### src/rtl/sram_controller.sv
`timescale 1ns/1ps
// Purpose : bridges a 32-bit MEM-stage load/store port onto a 16-bit asynchronous SRAM as two half-accesses.
// Latency : ready is low for 1+2*WAIT_CYCLES cycles per access; a line-buffer hit takes 1 cycle; read_data is valid in DONE.
// Backpres: ready low freezes the pipeline, which holds the request inputs stable until ready returns high.
//
// Ports:
//   clk, rst                 rising-edge clock, synchronous active-high reset
//   wr_en, rd_en             store / load request (a store wins when both are high)
//   address, write_data      byte address (bits [18:2] used) and store data
//   read_data, ready         registered load result, pipeline stall (active low)
//   sram_addr, sram_we_n     half-word address {address[18:2], half} and active-low write strobe
//   sram_dq_out, sram_dq_oe  write data and its output enable
//   sram_dq_in               read data returned by the SRAM
//
// Build option: define SRAM_LINE_BUFFER_EN to add a one-entry read buffer keyed by address[18:2].
module sram_controller #(
    parameter int unsigned WAIT_CYCLES = 2
) (
    input  logic        clk,
    input  logic        rst,
    input  logic        wr_en,
    input  logic        rd_en,
    input  logic [31:0] address,
    input  logic [31:0] write_data,
    output logic [31:0] read_data,
    output logic        ready,
    output logic [17:0] sram_addr,
    output logic        sram_we_n,
    output logic [15:0] sram_dq_out,
    input  logic [15:0] sram_dq_in,
    output logic        sram_dq_oe
);

    typedef enum logic [2:0] {
        IDLE  = 3'd0,
        RD_LO = 3'd1,
        RD_HI = 3'd2,
        WR_LO = 3'd3,
        WR_HI = 3'd4,
        DONE  = 3'd5
    } state_t;

    localparam logic [3:0] LAST_WAIT = 4'(WAIT_CYCLES - 1);

    state_t      state_q, state_d;
    logic [3:0]  wait_q, wait_d;
    logic [31:0] rdata_q, rdata_d;
    logic        half;
    logic        last_cyc;
    logic [16:0] tag;

    // Byte-offset and upper address bits are not decoded by this SRAM.
    logic unused_addr_bits;
    assign unused_addr_bits = ^{address[31:19], address[1:0]};

    assign tag       = address[18:2];
    assign last_cyc  = (wait_q == LAST_WAIT);
    assign sram_addr = {tag, half};
    assign read_data = rdata_q;

`ifdef SRAM_LINE_BUFFER_EN
    logic        buf_vld_q, buf_vld_d;
    logic [16:0] buf_tag_q, buf_tag_d;
    logic [31:0] buf_dat_q, buf_dat_d;
    logic        buf_hit;

    assign buf_hit = buf_vld_q && (buf_tag_q == tag);
`endif

    always_comb begin
        state_d     = state_q;
        wait_d      = 4'd0;
        rdata_d     = rdata_q;
        ready       = 1'b1;
        half        = 1'b0;
        sram_we_n   = 1'b1;
        sram_dq_oe  = 1'b0;
        sram_dq_out = 16'h0000;
`ifdef SRAM_LINE_BUFFER_EN
        buf_vld_d   = buf_vld_q;
        buf_tag_d   = buf_tag_q;
        buf_dat_d   = buf_dat_q;
`endif

        unique case (state_q)
            IDLE: begin
                ready = ~(rd_en | wr_en);
                if (wr_en) begin
                    state_d = WR_LO;
                end else if (rd_en) begin
`ifdef SRAM_LINE_BUFFER_EN
                    if (buf_hit) begin
                        // Hit: skip the SRAM entirely, result is ready in DONE.
                        state_d = DONE;
                        rdata_d = buf_dat_q;
                    end else begin
                        state_d = RD_LO;
                    end
`else
                    state_d = RD_LO;
`endif
                end
            end
            RD_LO: begin
                ready = 1'b0;
                if (last_cyc) begin
                    // Sample on the last cycle so the SRAM has had the full wait to settle.
                    rdata_d[15:0] = sram_dq_in;
                    state_d       = RD_HI;
                end else begin
                    wait_d = wait_q + 4'd1;
                end
            end
            RD_HI: begin
                ready = 1'b0;
                half  = 1'b1;
                if (last_cyc) begin
                    rdata_d[31:16] = sram_dq_in;
                    state_d        = DONE;
`ifdef SRAM_LINE_BUFFER_EN
                    buf_vld_d = 1'b1;
                    buf_tag_d = tag;
                    buf_dat_d = {sram_dq_in, rdata_q[15:0]};
`endif
                end else begin
                    wait_d = wait_q + 4'd1;
                end
            end
            WR_LO: begin
                ready       = 1'b0;
                sram_we_n   = 1'b0;
                sram_dq_oe  = 1'b1;
                sram_dq_out = write_data[15:0];
                if (last_cyc) begin
                    state_d = WR_HI;
                end else begin
                    wait_d = wait_q + 4'd1;
                end
            end
            WR_HI: begin
                ready       = 1'b0;
                half        = 1'b1;
                sram_we_n   = 1'b0;
                sram_dq_oe  = 1'b1;
                sram_dq_out = write_data[31:16];
                if (last_cyc) begin
                    state_d = DONE;
`ifdef SRAM_LINE_BUFFER_EN
                    // Keep the buffered copy coherent with the SRAM.
                    if (buf_hit) begin
                        buf_dat_d = write_data;
                    end
`endif
                end else begin
                    wait_d = wait_q + 4'd1;
                end
            end
            DONE: begin
                state_d = IDLE;
            end
            default: begin
                state_d = IDLE;
            end
        endcase

        // Reset forces IDLE at the next edge, so stall as IDLE would right now.
        if (rst) begin
            ready = ~(rd_en | wr_en);
        end
    end

    always_ff @(posedge clk) begin
        if (rst) begin
            state_q   <= IDLE;
            wait_q    <= 4'd0;
            rdata_q   <= 32'h0000_0000;
`ifdef SRAM_LINE_BUFFER_EN
            buf_vld_q <= 1'b0;
            buf_tag_q <= 17'h0;
            buf_dat_q <= 32'h0000_0000;
`endif
        end else begin
            state_q   <= state_d;
            wait_q    <= wait_d;
            rdata_q   <= rdata_d;
`ifdef SRAM_LINE_BUFFER_EN
            buf_vld_q <= buf_vld_d;
            buf_tag_q <= buf_tag_d;
            buf_dat_q <= buf_dat_d;
`endif
        end
    end

endmodule

### config.mk
export PLATFORM = asap7
export DESIGN_NAME = sram_controller
export DESIGN_NICKNAME = d
export VERILOG_FILES = /design/src/rtl/sram_controller.sv
export SDC_FILE = /design/constraint.sdc
export NUM_CORES = 1
export LEC_CHECK = 0
export ABC_AREA = 1
export BUFFER_PORTS_ARGS = -buffer_cell BUFx2_ASAP7_75t_R
export CORE_MARGIN = 1
export CORE_UTILIZATION = 45
export CORNER = WC
export CTS_CLUSTER_DIAMETER = 20
export DETAILED_ROUTE_END_ITERATION = 7
export PLACE_DENSITY = 0.86
export SYNTH_ARGS = -nofsm -noshare
export SYNTH_HDL_FRONTEND = slang
export SYNTH_SLANG_ARGS = --single-unit
### constraint.sdc
# times in ps, capacitances in fF
create_clock -name clk -period 895 [get_ports clk]
set_input_delay 0 -clock clk [delete_from_list [all_inputs] [get_ports clk]]
set_output_delay 0 -clock clk [all_outputs]
set_load 1 [all_outputs]
# ---- Word level (Yosys, flattened, before mapping)
# Index checks and enable logic that the tools add are counted.
dict set report totals {
  ff_bits 39
  latch_bits 0
  ramBits 0
  rom_bits 0
  output_inout_bits 69
  elab_cells 37
  n_memories 0
}
dict set report classes {
  n_addsub 1
  n_mul 0
  div 0
  n_lt_le_gt_ge 0
  eq_ne 9
  shift 0
  muxes 12
  bitwise_logic 3
  n_reduce_logical 8
}
# op n
set op_table {}
lappend op_table {{$pmux W16 S2} 1}
lappend op_table {{$mux W3} 5}
lappend op_table {{$pmux W3 S4} 1}
lappend op_table {{$eq A3 B2 Y1 const B} 2}
lappend op_table {{$add A4 B1 Y4 const B} 1}
lappend op_table {{$eq A4 B1 Y1 const B} 1}
lappend op_table {{$mux W1} 4}
lappend op_table {{$ne A2 B2 Y1 const B} 2}
lappend op_table {{$reduce_and A2 Y1} 2}
lappend op_table {{$reduce_and A4 Y1} 1}
lappend op_table {{$reduce_or A2 Y1} 2}
lappend op_table {{$reduce_or A4 Y1} 1}
lappend op_table {{$eq A3 B1 Y1 const B} 1}
lappend op_table {{$eq A3 B3 Y1 const B} 1}
lappend op_table {{$logic_not A3 Y1} 1}
lappend op_table {{$ne A3 B3 Y1 const B} 1}
lappend op_table {{$reduce_or A3 Y1} 1}
lappend op_table {{$ne A2 B1 Y1 const B} 1}
lappend op_table {{$not A1 Y1} 2}
lappend op_table {{$pmux W1 S2} 1}
lappend op_table {{$or A1 B1 Y1} 1}

# ---- Longest topological paths before layout
# Gate-level depths: netlist (run 1).
dict set report logic_depth {
  depth_word 4
  mapped_depth 7
  depth_no_buf 7
}

# ---- Worst setup path before layout (run 1)
# Ideal clock, no wire load.
dict set report synth_path {
  kind {reg2reg}
  startpoint {register state_q[0]}
  endpoint {register rdata_q[11] (netlist: read_data[11])}
  t_arrival_ps 308.7
  path_slack_ps 558.1
  stages_incl_launch_ff 7
  n_path_buf 1
  period_less_slack_ps 336.9
  cell_sequence {DFFHQNx1 -> INVx3 -> AND3x4 -> NAND2x2 -> BUFx4f -> AOI21x1 -> OA21x2}
}
dict set report synth_between {
  elab_chain_len 2
}
# item line
set synth_lines {}
lappend synth_lines {{start: declaration} 45} ;# state_t state_q, state_d;
lappend synth_lines {{start signal: assignment} 183} ;# state_q <= state_d;
lappend synth_lines {{$eq A3 B1 Y1} 85} ;# unique case (state_q)
lappend synth_lines {{$reduce_and A2 Y1 (no line)} --}
lappend synth_lines {{end signal: assignment} 185} ;# rdata_q <= rdata_d;
lappend synth_lines {{end: declaration} 47} ;# logic [31:0] rdata_q, rdata_d;
# Every way passes these cells.
# A chain may end at the register's enable or synchronous reset.

# ---- Worst setup path in the final report (run 1)
dict set report layout_path {
  startpoint {register state_q[1]}
  endpoint {register rdata_q[24] (netlist: read_data[24])}
}
dict set report layout_between {
  elab_chain_len 2
}
# item line
set layout_lines {}
lappend layout_lines {{$eq A3 B2 Y1} 85}
lappend layout_lines {{$reduce_and A2 Y1 (no line)} --}
# Every way passes these cells.

==> results of run 1 <==
[power by group through the flow]
stage	Clock, mW	Combinational, mW	Sequential, mW
final	0.0213	0.0777	0.0624
after global routing	0.0230	0.0822	0.0630
after floorplan	0	0.0673	0.0627
after global placement	0	0.0737	0.0641
after detailed placement	0	0.0748	0.0643
after CTS	0.0216	0.0772	0.0624
[sequential cells by signal, summed over array words and instances (netlist names)]
signal     flops
read_data     32
wait_q         4
state_q        3
[logic make-up (layout without fill, tap and decap cells)]
family                 after synthesis  after routing  synth area share
AO/OA/AOI/OAI                       97             97             0.340
buffers and inverters               92            204             0.197
AND/OR/NAND/NOR                     30             30             0.110
flip-flops                          39             39             0.354
[cells in the mapped netlist]
cell type,count
DFFHQNx1,39
AOI21x1,37
INVx1,37
BUFx2,30
OAI21x1,20
OA21x2,18
AO32x1,16
BUFx3,11
AO21x1,5
NAND2x2,5
NOR2x1,5
INVx2,4
NAND2x1,4
NOR2x2,4
AND3x2,3
BUFx6f,3
NAND3x1,3
AND2x2,2
BUFx4,2
AND3x1,1
AND3x4,1
BUFx12f,1
BUFx4f,1
BUFx5,1
INVx3,1
INVx5,1
OA211x2,1
OR2x2,1
OR3x1,1
[per-layer routing]
layer / vias up / share of wire / track usage
M5: 4 / 0.060 / 0.0321
M7: - / 0 / 0
M2: 1287 / 0.33 / 0.147
M4: 77 / 0.14 / 0.0444
M3: 178 / 0.47 / 0.157
M1: 1042 / - / -
M6: 0 / 0 / 0.00118
[cell type report]
cell class                      instances  area (um2)  share of cell area
Inverter                               43        2.03              0.0489
Tap cell                               60        1.75              0.0423
Clock buffer                            8       0.671              0.0162
Timing Repair Buffer                  153        11.2               0.269
Sequential cell                        39        11.4               0.275
Multi-Input combinational cell        127        14.4               0.349
[final timing paths]
kind                                       to  slack [ps]  cells after the start
worst min-delay path             sram_addr[7]        0.02                      0
worst max register to register  read_data[24]         388                      7
worst min register to register  read_data[23]          77                      1
worst max-delay path            read_data[24]         388                      7
[metrics by stage]
step	total power, mW	area, um2
2_1_floorplan	0.130	32.1
3_3_place_gp	0.138	37.1
3_5_place_dp	0.139	37.1
4_1_cts	0.161	40.4
5_1_grt	0.168	41.4
6_report	0.161	41.4
[timing repair]
| item | in CTS | in global routing |
|---|---|---|
| endpoints found under the hold margin | 32 | 19 |
| endpoints found under the setup margin | 0 | 0 |
| hold buffers | 36 | 14 |
==> run_results.csv, run 1 <==
group,metric,value,unit
sta,slew_headroom,0.189,
drt,wl,703,um
pwr,pwr_density_cell,3900,nW/um2
worst_setup_path,path_buf_inv,2,
sta,finalWorstSetupSlack,388,ps
sta,finalCriticalPeriod,507,ps
worst_setup_path,path_cells,"INVx2, NAND2x2, NOR2x2, NAND2x2, OAI21x1, BUFx2, AOI21x1",
cells_and_area,fillers,323,
sta,worst_pin_slew,259,ps
cells_and_area,drive_gt1_frac,0.546,
floorplanning,initial_core_util,0.474,
min_path,hp-start,"address[8]",
cells_and_area,antenna_cells,0,
pwr,p_sw,63.0,uW
global_route,grt_pass1_vias,2510,
worst_setup_path,worst-setup-path-type,"reg2reg",
floorplanning,core,67.8,um2
worst_setup_path,end_kind,"register",
global_route,grt_usage,0.0779,
cts,cts_max_path_buffers,2,
drt,wl_per_cell,1.63,um
sta,fin_skew,6.24,ps
status,status,"completed",
worst_setup_path,cp_slowest_stage_delay,125,ps
placement,numPortBuffers,103,
cts,cts_tree,"done",
job,maxCapViolCount,0,
sta,fmax,1.97,GHz
cts,cts_made_buffers,5,
pwr,seqPwrFrac,0.387,
drt,via_per_inst,6.02,
drt,m3WireLength,333,um
yosys,synth_area_leaders,"DFFHQNx1 35%, AOI21x1 13%, OAI21x1 7.3%, BUFx2 6.8%, AO32x1 5.8%",
worst_setup_path,worst-path-max-fanout,32,
sta,rsz0062_at_grt,"false",
pwr,combPwrFrac,0.482,
floorplanning,die_w,10.4,um
worst_setup_path,r2r_start,"state_q[1]",
placement,gp_congestion,0.536,
drt,drt_pass1_iterations,4,
yosys,syn_inst,258,
placement,place_ws,421,ps
worst_setup_path,startpoint_type,"register",
cells_and_area,nNetsFinal,453,
drt,wl_m2,230,um
drt,ant_nets,0,
sta,fin_tns_setup,0,ps
cells_and_area,final_util,0.611,
cells_and_area,syn2layout_area_growth,28.9,%
sta,setup_viol,0,
worst_setup_path,cp_slowest_cell,"DFFHQNx1",
cts,clk_pin_slew,52,ps
cells_and_area,mostFrequentLayoutCell,"BUFx2",
yosys,synth_area,32.1,um2
pwr,power_frac_clock,0.132,
global_route,grt_overflow_total,0,
floorplanning,fp.dieH,10.4,um
placement,place_hpwl,496,um
yosys,synth_cell_type_count,29,
cells_and_area,layout_common_cells,"159 x BUFx2, 39 x DFFHQNx1, 37 x INVx1, 37 x AOI21x1, 20 x OAI21x1",
pwr,swShare,0.390,
drt,drt_iter0_markers,42,
pwr,intPower,97.7,uW
pwr,leakagePower,569,nW
worst_setup_path,cp.required,955,ps
sta,slew_viol_final,0,
cts,root_buffer,"BUFx2",
cts,cts_setup_buffers,0,
drt,drc,0,
yosys,synth-seq-cells,39,
cts,clk_latency,78,ps
drt,num_vias,2588,
cts,cts-htree-levels,2,
floorplanning,dieArea,109,um2
cells_and_area,layoutNonFillerInstCount,430,
placement,dp_cells,372,
sta,finalCritPeriodShare,0.566,
worst_setup_path,cp-startpoint,"state_q[1]",
yosys,synth_seq_area_share,0.354,
yosys,syn-num-nets,342,
floorplanning,pin_count,153,
drt,wl_m4,96,um
global_route,grt_pass1_wl,1120,um
yosys,yosys.area.top_type_share,0.354,
sta,whs,0.0207,ps
worst_setup_path,worstPathArrival,567,ps
sta,finalHoldViolCount,0,
yosys,yosysWarnings,1,
yosys,synth_top_area_cell,"DFFHQNx1",
pwr,vdd_drop_max,0.996,mV
cts,clock_sinks,39,
global_route,grt_max_degree,33,
cts,post_cts_resized,0,
worst_setup_path,cpMostUsedCell,"NAND2x2",
min_path,hp-class,"in2out",
yosys,synth.avg_cell_area,0.124,um2
worst_setup_path,worst_path_dominant_cell_family,"simple AND/OR/NAND/NOR gates",
floorplanning,fp-row-count,30,
No activity file was read; power rests on OpenSTA's default activity.
==> run 2: changes to the inputs <==
clock period = 480 ps   (was 895 ps; I/O delays follow)
==> run 2 against run 1 <==
  * Clock-buffer cell count decreased by 2
  * Largest cell class unchanged
  * First-iteration DRC count fell by 17%
  * Clock power is 130% higher
==> run_results.csv, run 2 (synthesis gave the netlist of run 1 again) <==
group,metric,value,unit
status,status,"completed",
pwr,pwr_density_cell,7420,nW/um2
cells_and_area,fillers,316,
placement,numPortBuffers,103,
floorplanning,initial_core_util,0.474,
worst_setup_path,path_buf_inv,3,
floorplanning,fp-row-count,30,
cells_and_area,mostFrequentLayoutCell,"BUFx2",
global_route,grt_util_m4,0.0444,
drt,ant_nets,0,
worst_setup_path,worst-path-max-fanout,19,
cells_and_area,syn2layout_area_growth,29.8,%
worst_setup_path,crit_end,"ready",
cts,cts_tree,"done",
worst_setup_path,path_cells,"INVx2, BUFx2, OA21x2, AO21x1, AO21x1, BUFx2",
sta,finalHoldViolCount,0,
sta,setup_viol,0,
pwr,leakagePower,581,nW
worst_setup_path,critical_path_depth,6,
drt,wl_per_cell,1.61,um
cells_and_area,nNetsFinal,454,
drt,wl,689,um
placement,place_hpwl,503,um
drt,num_vias,2603,
worst_setup_path,worst_path_dominant_cell_family,"buffers and inverters",
cells_and_area,antenna_cells,0,
job,maxCapViolCount,0,
cells_and_area,layout_common_cells,"157 x BUFx2, 39 x DFFHQNx1, 37 x INVx1, 37 x AOI21x1, 20 x OAI21x1",
drt,drt_pass1_iterations,4,
global_route,grtUsagem3,0.157,
floorplanning,fp.dieH,10.4,um
sta,fin_tns_setup,0,ps
worst_setup_path,end_kind,"output port",
worst_setup_path,worstPathArrival,447,ps
min_path,hp-class,"in2out",
sta,finalCritPeriodShare,0.932,
floorplanning,dieArea,109,um2
placement,gp_congestion,0.539,
drt,via_per_inst,6.07,
global_route,grt_max_degree,23,
cts,clk_pin_slew,54,ps
global_route,top_usage_layer,"M3",
cts,cts_hold_buf,40,
sta,fin_skew,8.97,ps
worst_setup_path,worst-setup-path-type,"reg2out",
cts,cts_made_buffers,5,
cts,clk_latency,78,ps
worst_setup_path,regToRegSetupSlack,62,ps
drt,drt_iter0_markers,35,
sta,slew_headroom,0.449,
worst_setup_path,cp_slowest_cell,"DFFHQNx1",
sta,fmax,2.24,GHz
worst_setup_path,cp-startpoint,"state_q[1]",
cts,cts-htree-levels,2,
worst_setup_path,cp_slowest_stage_delay,126,ps
cells_and_area,final_util,0.615,
worst_setup_path,startpoint_type,"register",
floorplanning,core,67.8,um2
sta,finalCriticalPeriod,447,ps
floorplanning,pin_count,153,
sta,whs,0.0207,ps
global_route,grt_pass1_wl,1130,um
worst_setup_path,reg2reg_to,"read_data[31]",
sta,slew_viol_final,0,
sta,rsz0062_at_grt,"false",
cts,root_buffer,"BUFx2",
global_route,grt_usage,0.0781,
cts,post_cts_resized,0,
worst_setup_path,cp.required,480,ps
placement,place_ws,94.8,ps
cts,cts_max_path_buffers,2,
cts,cts_setup_buffers,0,
floorplanning,die_w,10.4,um
worst_setup_path,r2r_start,"state_q[2]",
worst_setup_path,worstRegToRegCells,7,
cells_and_area,largest_reg_flops,32,
drt,drc,0,
global_route,grtUsagem2,0.150,
global_route,grt_overflow_total,0,
sta,worst_pin_slew,176,ps
cts,clock_sinks,39,
sta,finalWorstSetupSlack,32.8,ps
pwr,vdd_drop_max,1.99,mV
cells_and_area,drive_gt1_frac,0.545,
global_route,grt_pass1_vias,2591,
-- run 2: metal layers --
layer	wire length, um	part of all wire
M6	0	0
M5	41	0.060
M4	100	0.15
M3	315	0.46
M7	0	0
M2	231	0.34
-- run 2: how the worst min path moves through the flow --
stage                        from            end  slack [ps]  depth (start not counted)
floorplan           sram_dq_in[0]  read_data[16]          10                          2
global placement      address[11]  sram_addr[10]        0.02                          0
detailed placement    address[11]  sram_addr[10]        0.02                          0
CTS                   address[11]  sram_addr[10]        0.02                          0
global route          address[12]  sram_addr[11]        0.02                          0
finish                 address[8]   sram_addr[7]        0.02                          0
-- run 2: final cells by class --
class	instances	area (um2)	area share
clock buffer	6	0.802	0.0192
inverter	43	2.03	0.0486
multi-input combinational	127	14.4	0.346
sequential	39	11.4	0.273
tap	60	1.75	0.0420
timing repair buffer	154	11.3	0.271
-- run 2: where the power goes --
part	leakage, nW	switching (mW)	internal [mW]
sequential	99.8	0.0153	0.101
clock	14.6	0.0234	0.0247
combinational	467	0.0782	0.0666
-- run 2: stage by stage --
step | power (mW) | area (um2) | std cells
2_1_floorplan | 0.242 | 32.1 | 258
3_3_place_gp | 0.258 | 37.5 | 377
3_5_place_dp | 0.260 | 37.5 | 377
4_1_cts | 0.310 | 41.3 | 423
5_1_grt | 0.321 | 41.7 | 429
6_report | 0.310 | 41.7 | 429
==> run 3: changes to the inputs <==
CTS_CLUSTER_SIZE = 40   (was default)
PLACE_DENSITY = 0.81   (was 0.86)
clock period = 560 ps   (was 480 ps; I/O delays follow)
==> run 3 against run 2 <==
  * Total power fell by 16%
  * Largest cell class unchanged
  * Hold slack is essentially flat
  * Critical endpoint is now read_data[26]
  * Clock skew is 1.1 ps lower
  * Clock-buffer cell count grew 2
  * Critical path depth stayed put
  * Sequential power fell by 14%
  * First-iteration DRC count shrank 49%
  * Global-route usage is 0.21 points lower
  * Non-clock buffer count is 9 lower
  * Cell count fell by 1.6%
  * Die area is the same
  * Cell area is 2.0% lower
==> run_results.csv, run 3 (synthesis gave the netlist of run 1 again) <==
group,metric,value,unit
drt,ant_nets,0,
drt,via_per_inst,5.96,
cts,clk_latency,77,ps
worst_setup_path,cp_slowest_cell,"DFFHQNx1",
min_path,whs_path_depth,0,
sta,finalCritPeriodShare,0.819,
global_route,grt_max_degree,33,
pwr,vdd_drop_max,1.63,mV
global_route,grt_overflow_total,0,
drt,drc,0,
cells_and_area,drive_gt1_frac,0.536,
cells_and_area,fillers,349,
pwr,seqPwrFrac,0.385,
worst_setup_path,worst-setup-path-type,"reg2reg",
pwr,power_frac_clock,0.138,
pwr,swShare,0.387,
cells_and_area,largest_reg_flops,32,
floorplanning,fp-row-count,30,
pwr,p_sw,100,uW
sta,slew_viol_final,0,
drt,wl,685,um
worst_setup_path,cp.required,615,ps
cts,root_buffer,"BUFx2",
cts,cts_made_buffers,5,
placement,place_hpwl,504,um
floorplanning,dieArea,109,um2
floorplanning,core,67.8,um2
cells_and_area,layoutNonFillerInstCount,422,
worst_setup_path,worst-path-max-fanout,31,
worst_setup_path,end_kind,"register",
cts,clock_sinks,39,
cts,cts_tree,"done",
pwr,leakagePower,563,nW
min_path,hp-class,"in2out",
worst_setup_path,worstRegToRegCells,6,
global_route,grt_pass1_vias,2486,
drt,num_vias,2517,
pwr,power.total,259,uW
worst_setup_path,path_cells,"NAND2x2, NOR2x2, NAND2x2, OAI21x1, BUFx2, AOI21x1",
sta,fin_skew,7.84,ps
placement,gp_congestion,0.524,
worst_setup_path,worstPathArrival,514,ps
sta,finalHoldViolCount,0,
global_route,grt_usage,0.0761,
drt,drt_iter0_markers,18,
min_path,hp-start,"address[16]",
sta,finalWorstSetupSlack,101,ps
sta,worst_pin_slew,247,ps
sta,fmax,2.18,GHz
job,maxCapViolCount,0,
worst_setup_path,cp_slowest_stage_delay,140,ps
cells_and_area,mostFrequentLayoutCell,"BUFx2",
drt,wl_per_cell,1.62,um
placement,dp_cells,374,
cells_and_area,antenna_cells,0,
cts,cts_max_path_buffers,2,
pwr,combPwrFrac,0.477,
worst_setup_path,regToRegSetupSlack,101,ps
placement,place_ws,138,ps
sta,rsz0062_at_grt,"false",
floorplanning,initial_core_util,0.474,
cells_and_area,regArea,11.4,um2
sta,fin_tns_setup,0,ps
cells_and_area,nNetsFinal,445,
cells_and_area,multiInputGateArea,14.4,um2
floorplanning,die_w,10.4,um
cells_and_area,syn2layout_area_growth,27.2,%
drt,drt_pass1_iterations,4,
worst_setup_path,r2r_start,"state_q[2]",
cts,post_cts_resized,0,
sta,finalCriticalPeriod,459,ps
worst_setup_path,cpMostUsedCell,"NAND2x2",
cts,clk_pin_slew,52,ps
placement,numPortBuffers,103,
min_path,min_to,"sram_addr[15]",
sta,setup_viol,0,
worst_setup_path,startpoint_type,"register",
sta,slew_headroom,0.228,
cells_and_area,layout_common_cells,"152 x BUFx2, 39 x DFFHQNx1, 37 x INVx1, 37 x AOI21x1, 20 x OAI21x1",
status,status,"completed",
floorplanning,fp.dieH,10.4,um
floorplanning,pin_count,153,
pwr,pwr_density_cell,6340,nW/um2
worst_setup_path,reg2reg_to,"read_data[26]",
cts,cts-htree-levels,2,
global_route,grt_pass1_wl,1100,um
pwr,intPower,158,uW
[run 3: cell types whose count changed in the layout (fill, tap and decap cells not counted), sizes merged]
cell  delta
BUF      -7
[run 3: routing by layer]
| metal | track usage | routed length, um |
|---|---|---|
| M2 | 0.146 | 234 |
| M3 | 0.150 | 309 |
| M4 | 0.0441 | 93 |
| M5 | 0.0328 | 47 |
| M6 | 0.00118 | 0 |
| M7 | 0 | 0 |
[run 3: worst max-delay path: cells and delay by family (launching register included)]
| family | cells | cell delay [ps] |
|---|---|---|
| AOI/OAI and AO/OA | 2 | 55 |
| and+or+nand+nor | 3 | 188 |
| buffers and inverters | 1 | 41 |
| DFF | 1 | 140 |
[run 3: worst max-delay path by stage]
stage,start,to,slack (ps),cells past startpoint
after floorplan,state_q[0],read_data[11],223,6
after global placement,state_q[2],read_data[29],145,5
after detailed placement,state_q[2],read_data[27],138,5
after CTS,state_q[2],read_data[30],104,6
after global routing,state_q[2],read_data[26],81,6
final,state_q[2],read_data[26],101,6
[run 3: what timing repair did]
action                                 CTS  global route
setup buffers                            0             0
endpoints found under the hold margin   32            10
hold buffers                            34             6
[run 3: power groups by stage]
stage / Combinational [mW] / Clock (mW) / Sequential [mW]
floorplan: 0.107 / 0 / 0.100
global placement: 0.119 / 0 / 0.102
detailed placement: 0.120 / 0 / 0.103
CTS: 0.124 / 0.0363 / 0.0996
global route: 0.131 / 0.0381 / 0.101
finish: 0.124 / 0.0358 / 0.0996
[run 3: cell type report]
class | instances | share of cell area
clock buffer | 8 | 0.0175
timing repair buffer | 145 | 0.259
tap | 60 | 0.0428
sequential | 39 | 0.278
inverter | 43 | 0.0496
multi-input combinational | 127 | 0.353
[run 3: stage by stage]
step	area [um2]	hold WS (ps)	utilization
floorplan	32.1	9.95	-
global placement	37.2	0.0207	0.549
detailed placement	37.2	0.0207	0.549
CTS	40.4	0.0207	0.596
global route	40.9	0.0241	0.603
finish	40.9	0.0208	0.603
